## config.mk

```make
export PLATFORM = asap7
export DESIGN_NAME = div_unit
export DESIGN_NICKNAME = d
export VERILOG_FILES = /design/src/rtl/div_unit.sv
export SDC_FILE = /design/constraint.sdc
export NUM_CORES = 1
export LEC_CHECK = 0
export BUFFER_PORTS_ARGS = -buffer_cell BUFx2_ASAP7_75t_R
export CORE_MARGIN = 1.5
export CORE_UTILIZATION = 45
export CORNER = WC
export DETAILED_ROUTE_END_ITERATION = 12
export HOLD_SLACK_MARGIN = 10.0
export PLACE_DENSITY = 0.67
export SLEW_MARGIN = 20
export SYNTH_ARGS = -nofsm -noshare
export SYNTH_HDL_FRONTEND = slang
export SYNTH_SLANG_ARGS = --single-unit
```

## constraint.sdc

```tcl
# times in ps, capacitances in fF
create_clock -name clk -period 840 [get_ports clk]
set_clock_uncertainty 20 [all_clocks]
set_input_delay 84 -clock clk [delete_from_list [all_inputs] [get_ports clk]]
set_output_delay 84 -clock clk [all_outputs]
set_load 2 [all_outputs]
```

## src/rtl/div_unit.sv

```systemverilog
// Iterative radix-2 restoring divider for RV32M DIV/DIVU/REM/REMU, one quotient bit per cycle.
// Optional macro DIV_FAST_PATH_EN: finish in one cycle when |divisor| > |dividend|.
module div_unit #(
    parameter int XLEN  = 32,
    parameter int CNT_W = 6
) (
    input  logic            clk,
    input  logic            rst,
    input  logic            start_i,
    input  logic [1:0]      op_i,
    input  logic [XLEN-1:0] dividend_i,
    input  logic [XLEN-1:0] divisor_i,
    input  logic            annul_i,
    output logic [XLEN-1:0] result_o,
    output logic            valid_o,
    output logic            busy_o,
    output logic            stallreq_o
);

    localparam logic [1:0] ST_IDLE = 2'd0;
    localparam logic [1:0] ST_CALC = 2'd1;
    localparam logic [1:0] ST_DONE = 2'd2;

    localparam logic [XLEN-1:0] MIN_NEG = {1'b1, {(XLEN-1){1'b0}}};

    logic [1:0]      state_q, state_d;
    logic [CNT_W-1:0] cnt_q, cnt_d;
    logic [XLEN-1:0] rem_q, rem_d;
    logic [XLEN-1:0] quo_q, quo_d;
    logic [XLEN-1:0] dvsr_q, dvsr_d;
    logic            neg_quo_q, neg_quo_d;
    logic            neg_rem_q, neg_rem_d;
    logic            is_rem_q, is_rem_d;
    logic [XLEN-1:0] result_q, result_d;

    // Operand decode at acceptance
    logic            is_signed, a_neg, b_neg;
    logic [XLEN-1:0] mag_a, mag_b;
    logic            div_zero, sgn_ovf, fast_hit;

    assign is_signed = ~op_i[0];
    assign a_neg     = is_signed & dividend_i[XLEN-1];
    assign b_neg     = is_signed & divisor_i[XLEN-1];
    assign mag_a     = a_neg ? (XLEN'(0) - dividend_i) : dividend_i;
    assign mag_b     = b_neg ? (XLEN'(0) - divisor_i) : divisor_i;
    assign div_zero  = (divisor_i == '0);
    assign sgn_ovf   = is_signed && (dividend_i == MIN_NEG) && (divisor_i == '1);
`ifdef DIV_FAST_PATH_EN
    assign fast_hit  = (mag_b > mag_a);
`else
    assign fast_hit  = 1'b0;
`endif

    // One restoring step; the XLEN+1-bit trial keeps the carry out of the shifted remainder
    logic [XLEN:0]   rem_sh, diff;
    logic            trial_ok;
    logic [XLEN-1:0] rem_iter, quo_iter, rem_fin, quo_fin;

    assign rem_sh   = {rem_q, quo_q[XLEN-1]};
    assign diff     = rem_sh - {1'b0, dvsr_q};
    assign trial_ok = ~diff[XLEN];
    assign rem_iter = trial_ok ? diff[XLEN-1:0] : rem_sh[XLEN-1:0];
    assign quo_iter = {quo_q[XLEN-2:0], trial_ok};
    assign quo_fin  = neg_quo_q ? (XLEN'(0) - quo_iter) : quo_iter;
    assign rem_fin  = neg_rem_q ? (XLEN'(0) - rem_iter) : rem_iter;

    always_comb begin
        state_d   = state_q;
        cnt_d     = cnt_q;
        rem_d     = rem_q;
        quo_d     = quo_q;
        dvsr_d    = dvsr_q;
        neg_quo_d = neg_quo_q;
        neg_rem_d = neg_rem_q;
        is_rem_d  = is_rem_q;
        result_d  = result_q;
        case (state_q)
            ST_IDLE: begin
                if (start_i && !annul_i) begin
                    cnt_d     = CNT_W'(XLEN);
                    rem_d     = '0;
                    quo_d     = mag_a;
                    dvsr_d    = mag_b;
                    neg_quo_d = a_neg ^ b_neg;
                    neg_rem_d = a_neg;
                    is_rem_d  = op_i[1];
                    if (div_zero) begin
                        result_d = op_i[1] ? dividend_i : '1;
                        state_d  = ST_DONE;
                    end else if (sgn_ovf) begin
                        result_d = op_i[1] ? '0 : dividend_i;
                        state_d  = ST_DONE;
                    end else if (fast_hit) begin
                        result_d = op_i[1] ? dividend_i : '0;
                        state_d  = ST_DONE;
                    end else begin
                        state_d  = ST_CALC;
                    end
                end
            end
            ST_CALC: begin
                if (annul_i) begin
                    state_d = ST_IDLE;
                    cnt_d   = '0;
                end else begin
                    rem_d = rem_iter;
                    quo_d = quo_iter;
                    cnt_d = cnt_q - CNT_W'(1);
                    if (cnt_q == CNT_W'(1)) begin
                        result_d = is_rem_q ? rem_fin : quo_fin;
                        state_d  = ST_DONE;
                    end
                end
            end
            ST_DONE: begin
                state_d = ST_IDLE;
            end
            default: begin
                state_d = ST_IDLE;
            end
        endcase
    end

    always_ff @(posedge clk) begin
        if (rst) begin
            state_q   <= ST_IDLE;
            cnt_q     <= '0;
            rem_q     <= '0;
            quo_q     <= '0;
            dvsr_q    <= '0;
            neg_quo_q <= 1'b0;
            neg_rem_q <= 1'b0;
            is_rem_q  <= 1'b0;
            result_q  <= '0;
        end else begin
            state_q   <= state_d;
            cnt_q     <= cnt_d;
            rem_q     <= rem_d;
            quo_q     <= quo_d;
            dvsr_q    <= dvsr_d;
            neg_quo_q <= neg_quo_d;
            neg_rem_q <= neg_rem_d;
            is_rem_q  <= is_rem_d;
            result_q  <= result_d;
        end
    end

    // A flush seen in DONE suppresses the pulse for that op
    assign result_o   = result_q;
    assign valid_o    = (state_q == ST_DONE) && !annul_i;
    assign busy_o     = (state_q != ST_IDLE);
    assign stallreq_o = ((state_q == ST_IDLE) && start_i && !annul_i) ||
                        ((state_q == ST_CALC) && !annul_i);

endmodule

```

==> results.cfg, run 1 <==
[cells_and_area]
fill_cells = 2473
n_antenna_cell = 0
syn_to_final_growth_pct = 18.66
nNetsFinal = 2157
final_cells = 2257
drive_gt1_share_pct = 53.79
final_core_util_pct = 54.13

[detailed_routing]
ant_nets = 0
dr.pass1.iters = 4
drt_iter0_drc = 421
avgViaCountPerCell = 7.962
wirelength_m2_mm = 2.160
wl_m3_mm = 2.842
vias = 17970
drc = 0
wl_m4_um = 599
wl_per_cell_um = 2.556
totalWireLength_mm = 5.768

[worst_hold_path]
holdCritStartpoint = rst
hp-class = in -> reg
hold_end = cnt_q[4]
whs_path_depth = 2

[clocking]
htree_num_levels = 4
numCtsBuffers = 17
tritoncts = done
cts.sinks = 139
cts_root_buf = BUFx8
insertion_delay_ps = 122
clk_pin_slew_ps = 20
cts_buffer_depth = 2

[timing]
finalHoldViolations = 0
max_freq_mhz = 1122
drv_slew = 0
rsz0062_at_grt = yes
worst_pin_slew_ps = 234.6
setup_viol = 29
fin_ws_ps = -51.25
tns_ps = -1105
period_minus_slack_ps = 891.2
finalCritPeriodShare_pct = 106.1
slew_headroom_pct = 26.69

[grt]
grt_max_degree = 63
grt.overflow.total = 0
grt_util_m4_pct = 3.141
use_m3_pct = 22.71
grt_pass1_wl_mm = 8.698
grt-busiest-layer = M2
grt_usage_pct = 11.24
grt_pass1_vias = 16060
use_m2_pct = 25.78

[logic_synthesis]
synth_compound_area_share_pct = 28.89
syn_inst = 1769
synth_area_um2 = 209.6
yosysUniqueCellTypes = 43
syn_nets = 1840
yosys.area_share.simple_pct = 27.80
synth_seq_cells = 139
synth.avg_cell_area_um2 = 0.1185
ys.warnings.count = 1
synth_comb_area_leader = compound AO/OA/AOI/OAI gates
yosysSeqAreaShare_pct = 19.33
synthXorXnorAreaFrac_pct = 13.17
synth_adder_area_share_pct = 2.789

[critical_path]
cp_slowest_cell = DFFHQNx1
cpMostUsedCell = OA211x2
crit_path_max_incr_delay_ps = 80
crit_fanout = 6
rr_worst_depth = 18
worst_setup_path_start_kind = register
crit_arrival_ps = 978
cp-end-kind = register
r2r-start = dvsr_q[0]
crit_type = reg -> reg
path_cells = INVx1, AND2x2, FAx1, MAJx2, OA211x2, OAI21x1, AO31x2, OA211x2, BUFx2, AND3x1, OR4x1, AND3x2, BUFx3, AND5x2, AO31x2, XOR2x2, AND2x2, OA211x2
r2r_slack_ps = -51
rr_endpoint = result_o[29]
cp_data_required_time_ps = 926

[placed_design]
post-place-ws_ps = -58.89
port_buffers = 104
dpl.hpwl_mm = 4.606
dp_cells = 2193
place.gp.congestion = 0.6354

[run_status]
status = finished with violations
violations = setup timing

[die]
row_count = 79
coreArea_um2 = 459.6
die_w_um = 24.58
start_util_pct = 45.62
die_y_um = 24.58
ios = 105
dieArea_um2 = 604.4

[power_and_ir_drop]
power.total_uw = 630.6
p_leak_uw = 3.692
p_per_area_nw_per_um2 = 2535
peakVddDrop_mv = 1.792

[run]
maxCapViolCount = 0
-- cells in the mapped netlist (all sizes together) --
| cell | n | share of area, % |
|---|---|---|
| OA22 | 4 | 0.28 |
| NAND2 | 137 | 5.7 |
| DFFHQN | 139 | 19 |
| AO221 | 8 | 0.56 |
| AND4 | 36 | 1.8 |
| OA221 | 2 | 0.22 |
| NOR2 | 67 | 2.8 |
| OAI21 | 29 | 1.6 |
| AOI221 | 6 | 0.58 |
| XNOR2 | 110 | 8.4 |
| AOI22 | 8 | 0.56 |
| AND3 | 91 | 3.8 |
| NAND3 | 8 | 0.61 |
| AOI211 | 14 | 1.2 |
| AO222 | 2 | 0.17 |
| AO22 | 8 | 0.50 |
| OR4 | 19 | 0.92 |
| AO32 | 10 | 0.56 |
| AND5 | 19 | 1.2 |
| OR5 | 13 | 0.72 |
| MAJ | 43 | 2.7 |
| NOR3 | 11 | 0.84 |
| AO31 | 12 | 1.3 |
| AOI21 | 27 | 1.5 |
| BUF | 156 | 5.6 |
| OA31 | 5 | 0.52 |
| OA211 | 119 | 6.6 |
| OAI22 | 25 | 1.7 |
| OR2 | 41 | 1.7 |
| AO21 | 130 | 5.4 |
| OR3 | 74 | 3.1 |
| INV | 117 | 2.4 |
| OA21 | 99 | 4.8 |
| OA222 | 2 | 0.17 |
| FA | 1 | 0.097 |
| AO211 | 5 | 0.56 |
| AND2 | 110 | 4.6 |
| XOR2 | 62 | 4.7 |
-- kinds of logic (layout without fill, tap and decap cells) --
| kind of cell | after synthesis | count (layout) |
|---|---|---|
| AO/OA/AOI/OAI | 515 | 516 |
| XOR/XNOR | 172 | 172 |
| adder cells (fa/ha/maj) | 44 | 44 |
| buffers and inverters | 273 | 602 |
| flip-flops | 139 | 139 |
| AND/OR/NAND/NOR | 626 | 626 |
-- layer usage --
metal	share of wire, %	vias to the layer above
M1	-	6890
M2	37	9875
M3	49	1065
M4	10	141
M5	2.9	0
M6	0	0
M7	0	-
-- worst max-delay path: cells and delay by family, from the launching register on --
family                     cells  cell delay, ps
xor gates and xnor gates       1              41
adders and majority gates      2              86
and+or+nand+nor                6             262
buffers and inverters          3             109
DFF                            1              80
AOI/OAI and AO/OA              6             274
-- area by class of cell --
cell class,count,area (um^2),share of cell area [%]
repair buffers,453,35.59,14.31
clock inverters,6,0.6124,0.2462
well taps,158,4.607,1.852
clock buffers,26,8.004,3.218
multi-input cells,1358,154.2,61.98
flip-flops and latches,139,40.58,16.31
inverters,117,5.190,2.087
-- registers in the layout (all words and copies together), names as in the netlist --
| name | count |
|---|---|
| quo_q | 32 |
| neg_quo_q | 1 |
| neg_rem_q | 1 |
| dvsr_q | 32 |
| is_rem_q | 1 |
| rem_q | 32 |
| result_o | 32 |
| cnt_q | 6 |
| state_q | 2 |
-- stage by stage --
stage / area, um^2 / hold WS [ps]
6_report: 248.8 / 20.34
5_1_grt: 248.8 / 14.89
4_1_cts: 247.0 / 12.43
3_5_place_dp: 235.8 / 68.92
3_3_place_gp: 235.5 / 66.33
2_1_floorplan: 211.7 / 62.47
-- what timing repair did --
action	in CTS	in global routing
gates cloned	1	0
resized for setup	28	8
setup endpoints to repair	29	29
hold buffers	2	1
hold endpoints to repair	2	1
pin swaps	32	14
setup buffers	14	10
-- cells in the final DEF (no fill, tap or decap), types with 85 or more instances in the layout --
cell / count
BUFx2: 384
DFFHQNx1: 136
NAND2x1: 132
AO21x1: 128
OA211x2: 119
INVx1: 115
XNOR2x2: 109
AND2x2: 107
OA21x2: 99
AND3x1: 85
-- power breakdown --
group	total [uW]	switching [uW]	internal, uW
logic	212	99.8	109
clock network	243	77.6	165
registers	176	9.10	166
total	631	187	440
-- worst max-delay path by stage --
stage,start,end,slack [ps],cells past startpoint
2_1_floorplan,dvsr_q[0],result_o[27],-89,18
3_3_place_gp,dvsr_q[0],result_o[26],-55,17
3_5_place_dp,dvsr_q[0],result_o[25],-59,17
4_1_cts,dvsr_q[0],result_o[29],-36,17
5_1_grt,dvsr_q[0],result_o[29],-72,17
6_report,dvsr_q[0],result_o[29],-51,18
Power figures use the tool's default switching activity.
==> inputs of run 2 (changes only) <==
--- a/config.mk
+++ b/config.mk
@@ -6,13 +6,11 @@
 export NUM_CORES = 1
 export LEC_CHECK = 0
 export BUFFER_PORTS_ARGS = -buffer_cell BUFx2_ASAP7_75t_R
-export CORE_MARGIN = 1.5
 export CORE_UTILIZATION = 45
 export CORNER = WC
 export DETAILED_ROUTE_END_ITERATION = 12
 export HOLD_SLACK_MARGIN = 10.0
 export PLACE_DENSITY = 0.67
-export SLEW_MARGIN = 20
 export SYNTH_ARGS = -nofsm -noshare
 export SYNTH_HDL_FRONTEND = slang
 export SYNTH_SLANG_ARGS = --single-unit
==> results.cfg, run 2 (synthesis results as in run 1) <==
[timing]
tns_ps = -1261
max_freq_mhz = 1106
period_minus_slack_ps = 904.2
drv_slew = 0
fin_ws_ps = -64.17
rsz0062_at_grt = yes
worst_pin_slew_ps = 266.4
finalCritPeriodShare_pct = 107.6
finalHoldViolations = 0
slew_headroom_pct = 16.76
setup_viol = 30

[critical_path]
r2r_slack_ps = -64
r2r-start = dvsr_q[0]
cp-end-kind = register
crit_type = reg -> reg
cp-endpoint = result_o[31]
cp_data_required_time_ps = 924
rr_endpoint = result_o[31]
worst_setup_path_start_kind = register
crit_arrival_ps = 989
crit_fanout = 5
rr_worst_depth = 17
cp-startpoint = dvsr_q[0]

[detailed_routing]
totalWireLength_mm = 5.780
dr.pass1.iters = 4
wl_m3_mm = 2.923
vias = 18090
drc = 0
ant_nets = 0
wirelength_m2_mm = 2.175
wl_m4_um = 549
wl_per_cell_um = 2.551
drt_iter0_drc = 469
avgViaCountPerCell = 7.985

[die]
coreArea_um2 = 459.6
ios = 105
die_w_um = 23.58
die_y_um = 23.58
dieArea_um2 = 556.2
row_count = 79
start_util_pct = 45.62

[cells_and_area]
final_cells = 2266
n_antenna_cell = 0
final_core_util_pct = 54.13
register_area_um2 = 40.58
nNetsFinal = 2166
drive_gt1_share_pct = 54.08
final_common_cell = BUFx2
final_cell_mix = 402 x BUFx2, 136 x DFFHQNx1, 133 x NAND2x1, 128 x AO21x1, 119 x OA211x2
multi_input_area_um2 = 154.4
syn_to_final_growth_pct = 18.65
fill_cells = 2462

[clocking]
cts_root_buf = BUFx8
numCtsBuffers = 17
tritoncts = done
insertion_delay_ps = 119
htree_num_levels = 4
cts.sinks = 139
clk_pin_slew_ps = 19
cts_buffer_depth = 2

[grt]
grt_pass1_wl_mm = 8.729
grt_pass1_vias = 16240
grt.overflow.total = 0
grt_usage_pct = 12.39
grt_max_degree = 62

[placed_design]
port_buffers = 104
place.gp.congestion = 0.6172
dp_cells = 2208
dpl.hpwl_mm = 4.597

[power_and_ir_drop]
power.total_uw = 607.6
p_per_area_nw_per_um2 = 2443
peakVddDrop_mv = 1.608
p_leak_uw = 3.700

[run_status]
status = finished with violations
violations = setup timing

[worst_hold_path]
hp-class = in -> reg

[run]
maxCapViolCount = 0
run 2: cell count changes in the layout (fill, tap and decap cells not counted), moves of 2 or more:
cell | before | now
BUFx5 | 4 | 2
BUFx12f | 0 | 3
BUFx2 | 384 | 402
BUFx3 | 45 | 39
BUFx10 | 5 | 3
BUFx24 | 5 | 2
AND3x1 | 85 | 83
BUFx6f | 16 | 19
run 2: cell type report:
cell class / count / area share, %
Clock buffer: 27 / 2.913
Clock inverter: 5 / 0.1876
Inverter: 117 / 2.087
Multi-Input combinational cell: 1358 / 62.06
Sequential cell: 139 / 16.31
Tap cell: 158 / 1.852
Timing Repair Buffer: 462 / 14.59
run 2: per-stage QoR:
| stage | setup WS (ps) | area (um^2) | hold WS (ps) |
|---|---|---|---|
| after floorplan | -89.32 | 211.7 | 62.47 |
| after global placement | -61.18 | 237.1 | 66.69 |
| after detailed placement | -70.36 | 237.1 | 67.66 |
| after CTS | -47.41 | 248.1 | 12.26 |
| after global routing | -83.73 | 248.7 | 16.94 |
| final | -64.17 | 248.7 | 20.36 |
run 2: worst min path at each step:
stage	end	slack, ps	cells after the start	from
2_1_floorplan	result_o[5]	62	1	result_o[5]
3_3_place_gp	result_o[5]	67	1	result_o[5]
3_5_place_dp	result_o[5]	68	1	result_o[5]
4_1_cts	cnt_q[5]	12	4	annul_i
5_1_grt	cnt_q[5]	17	4	annul_i
6_report	cnt_q[5]	20	4	annul_i
run 2: report_power, final:
| part | total (uW) | switching [uW] | internal [uW] |
|---|---|---|---|
| Sequential | 177 | 9.90 | 166 |
| Combinational | 211 | 98.6 | 109 |
| Clock | 220 | 74.4 | 146 |
| Total | 608 | 183 | 421 |
run 2: layer usage:
layer / vias up / share of wire (%) / track usage (%)
M7: - / 0 / 0
M5: 0 / 2.3 / 2.501
M4: 136 / 9.5 / 3.508
M3: 1074 / 51 / 26.12
M6: 0 / 0 / 0
M1: 6909 / - / -
M2: 9975 / 38 / 27.87
run 2: worst max-delay path, stage by stage, from the launching register on:
cell and delay (ps):
DFFHQNx1 79, INVx1 21, AND2x2 37, FAx1 45, MAJx2 51, OA211x2 53, OAI21x1 24, AO31x2 34
OA211x2 69, XNOR2x1 62, BUFx6f 47, OR4x1 71, AOI22x1 43, AND5x1 70, AND3x2 50, AOI211x1 25
AO21x1 37, OA211x2 49
run 2: timing repair:
item | 4_1_cts | 5_1_grt
hold endpoints to repair | 2 | 0
gates cloned | 2 | 0
setup buffers | 16 | 6
hold buffers | 2 | 0
gates resized for setup | 28 | 7
pin swaps | 27 | 22
setup endpoints to repair | 30 | 30
==> inputs of run 3 (changes only) <==
--- a/config.mk
+++ b/config.mk
@@ -9,6 +9,7 @@
 export CORE_UTILIZATION = 45
 export CORNER = WC
 export DETAILED_ROUTE_END_ITERATION = 12
+export GPL_TIMING_DRIVEN = 0
 export HOLD_SLACK_MARGIN = 10.0
 export PLACE_DENSITY = 0.67
 export SYNTH_ARGS = -nofsm -noshare
==> results.cfg, run 3 (synthesis results as in run 1) <==
[grt]
grt.overflow.total = 0
use_m3_pct = 26.09
grt_pass1_wl_mm = 9.112
grt_usage_pct = 13.31
use_m2_pct = 31.37
grt-busiest-layer = M2
grt_pass1_vias = 15830
grt_util_m4_pct = 4.867
grt_max_degree = 17

[critical_path]
cp-end-kind = register
critPathBufInv = 3
path_cells = XNOR2x2, AND4x1, NAND3x2, AO211x2, AO31x2, OA211x2, BUFx6f, XNOR2x1, BUFx6f, BUFx12f, NAND2x2, AND4x2, AND5x2, AO21x1, XNOR2x2, AO21x1, AOI221x1
crit_path_max_incr_delay_ps = 100
cp_slowest_cell = DFFHQNx1
crit_type = reg -> reg
cp_data_required_time_ps = 912
worst_setup_path_start_kind = register
crit_arrival_ps = 1018
crit_family = simple AND/OR/NAND/NOR gates
crit_fanout = 7

[cells_and_area]
fill_cells = 2440
register_area_um2 = 40.55
drive_gt1_share_pct = 52.03
n_antenna_cell = 0
final_core_util_pct = 52.43
final_cell_mix = 292 x BUFx2, 138 x DFFHQNx1, 132 x NAND2x1, 128 x AO21x1, 119 x OA211x2
post-route-cell-area_um2 = 241.0
multi_input_area_um2 = 154.7
nNetsFinal = 2053
syn_to_final_growth_pct = 14.95
final_cells = 2153
final_common_cell = BUFx2

[clocking]
cts_root_buf = BUFx8
htree_num_levels = 4
tritoncts = done
insertion_delay_ps = 128
clk_pin_slew_ps = 21
numCtsBuffers = 17
cts.sinks = 139
cts_buffer_depth = 2

[placed_design]
place.gp.congestion = 0.6445
place_area_um2 = 223.6
dp_cells = 2028
post-place-ws_ps = -184.1
dpl.hpwl_mm = 4.823
port_buffers = 101

[timing]
max_freq_mhz = 1057
rsz0062_at_grt = yes
period_minus_slack_ps = 946.0
worst_pin_slew_ps = 147.2
timing.hold.ws_ps = 18.32
finalHoldViolations = 0
finalCritPeriodShare_pct = 112.6
drv_slew = 0
fin_ws_ps = -106.0
setup_viol = 32
slew_headroom_pct = 54.01

[die]
start_util_pct = 45.62
ios = 105
coreArea_um2 = 459.6
dieArea_um2 = 556.2
die_y_um = 23.58
die_w_um = 23.58
row_count = 79

[power_and_ir_drop]
peakVddDrop_mv = 2.308
p_leak_uw = 3.515
p_per_area_nw_per_um2 = 2490

[run_status]
status = finished with violations
violations = setup timing

[detailed_routing]
wl_per_cell_um = 2.917
vias = 18220
totalWireLength_mm = 6.280
drt_iter0_drc = 516
avgViaCountPerCell = 8.462
dr.pass1.iters = 4
ant_nets = 0
drc = 0

[run]
maxCapViolCount = 0

[worst_hold_path]
hp-class = in -> reg
==> run 3: changes by cell type in the layout (fill, tap and decap cells not counted), moves of 5 or more <==
cell	change
BUFx3	-5
INVx1	-7
BUFx4f	+6
INVx2	+9
BUFx2	-110
==> run 3: area by class of cell <==
class	count	area share, %
Sequential cell	139	16.83
Buffer	147	4.985
Clock buffer	27	2.892
Tap cell	158	1.912
Multi-Input combinational cell	1357	64.18
Timing Repair Buffer	203	6.740
Clock inverter	5	0.2844
Inverter	117	2.178
==> run 3: path summary, 6_finish.rpt <==
kind	from	to	slack [ps]	cells after the start
max	rem_q[18]	result_o[24]	-106	17
min	annul_i	cnt_q[5]	18	4
max reg2reg	rem_q[18]	result_o[24]	-106	17
min reg2reg	result_o[5]	result_o[5]	68	1
==> run 3: metal layers <==
layer / wire [um] / vias up
M7: 0 / -
M6: 0 / 0
M5: 130 / 2
M4: 795 / 142
M3: 2993 / 1343
M2: 2360 / 10060
M1: - / 6676
==> run 3: through the flow <==
stage	TNS, ps	total power, uW
floorplan	-1510	340.0
global placement	-4623	371.6
detailed placement	-4739	372.8
CTS	-2022	596.7
global route	-2839	614.0
finish	-2362	599.9
==> run 3: power by group <==
group / switching (uW) / internal (uW) / total, uW
logic: 102 / 105 / 210
clock network: 75.0 / 139 / 215
registers: 8.86 / 166 / 175
==> run 3: worst register-to-register path, stage by stage (launching register included) <==
cell      delay [ps]
DFFHQNx1         100
XNOR2x2           74
AND4x1            67
NAND3x2           26
AO211x2           45
AO31x2            31
OA211x2           59
BUFx6f            33
XNOR2x1           52
BUFx6f            49
BUFx12f           34
NAND2x2           17
AND4x2            71
AND5x2            73
AO21x1            41
XNOR2x2           56
AO21x1            38
AOI221x1          24
==> run 3: repair_timing <==
item / CTS / global route
cloned: 4 / 0
pin swaps: 62 / 30
setup buffers: 81 / 18
hold buffers: 1 / 0
hold endpoints to repair: 1 / 0
setup endpoints to repair: 36 / 33
resized for setup: 51 / 23
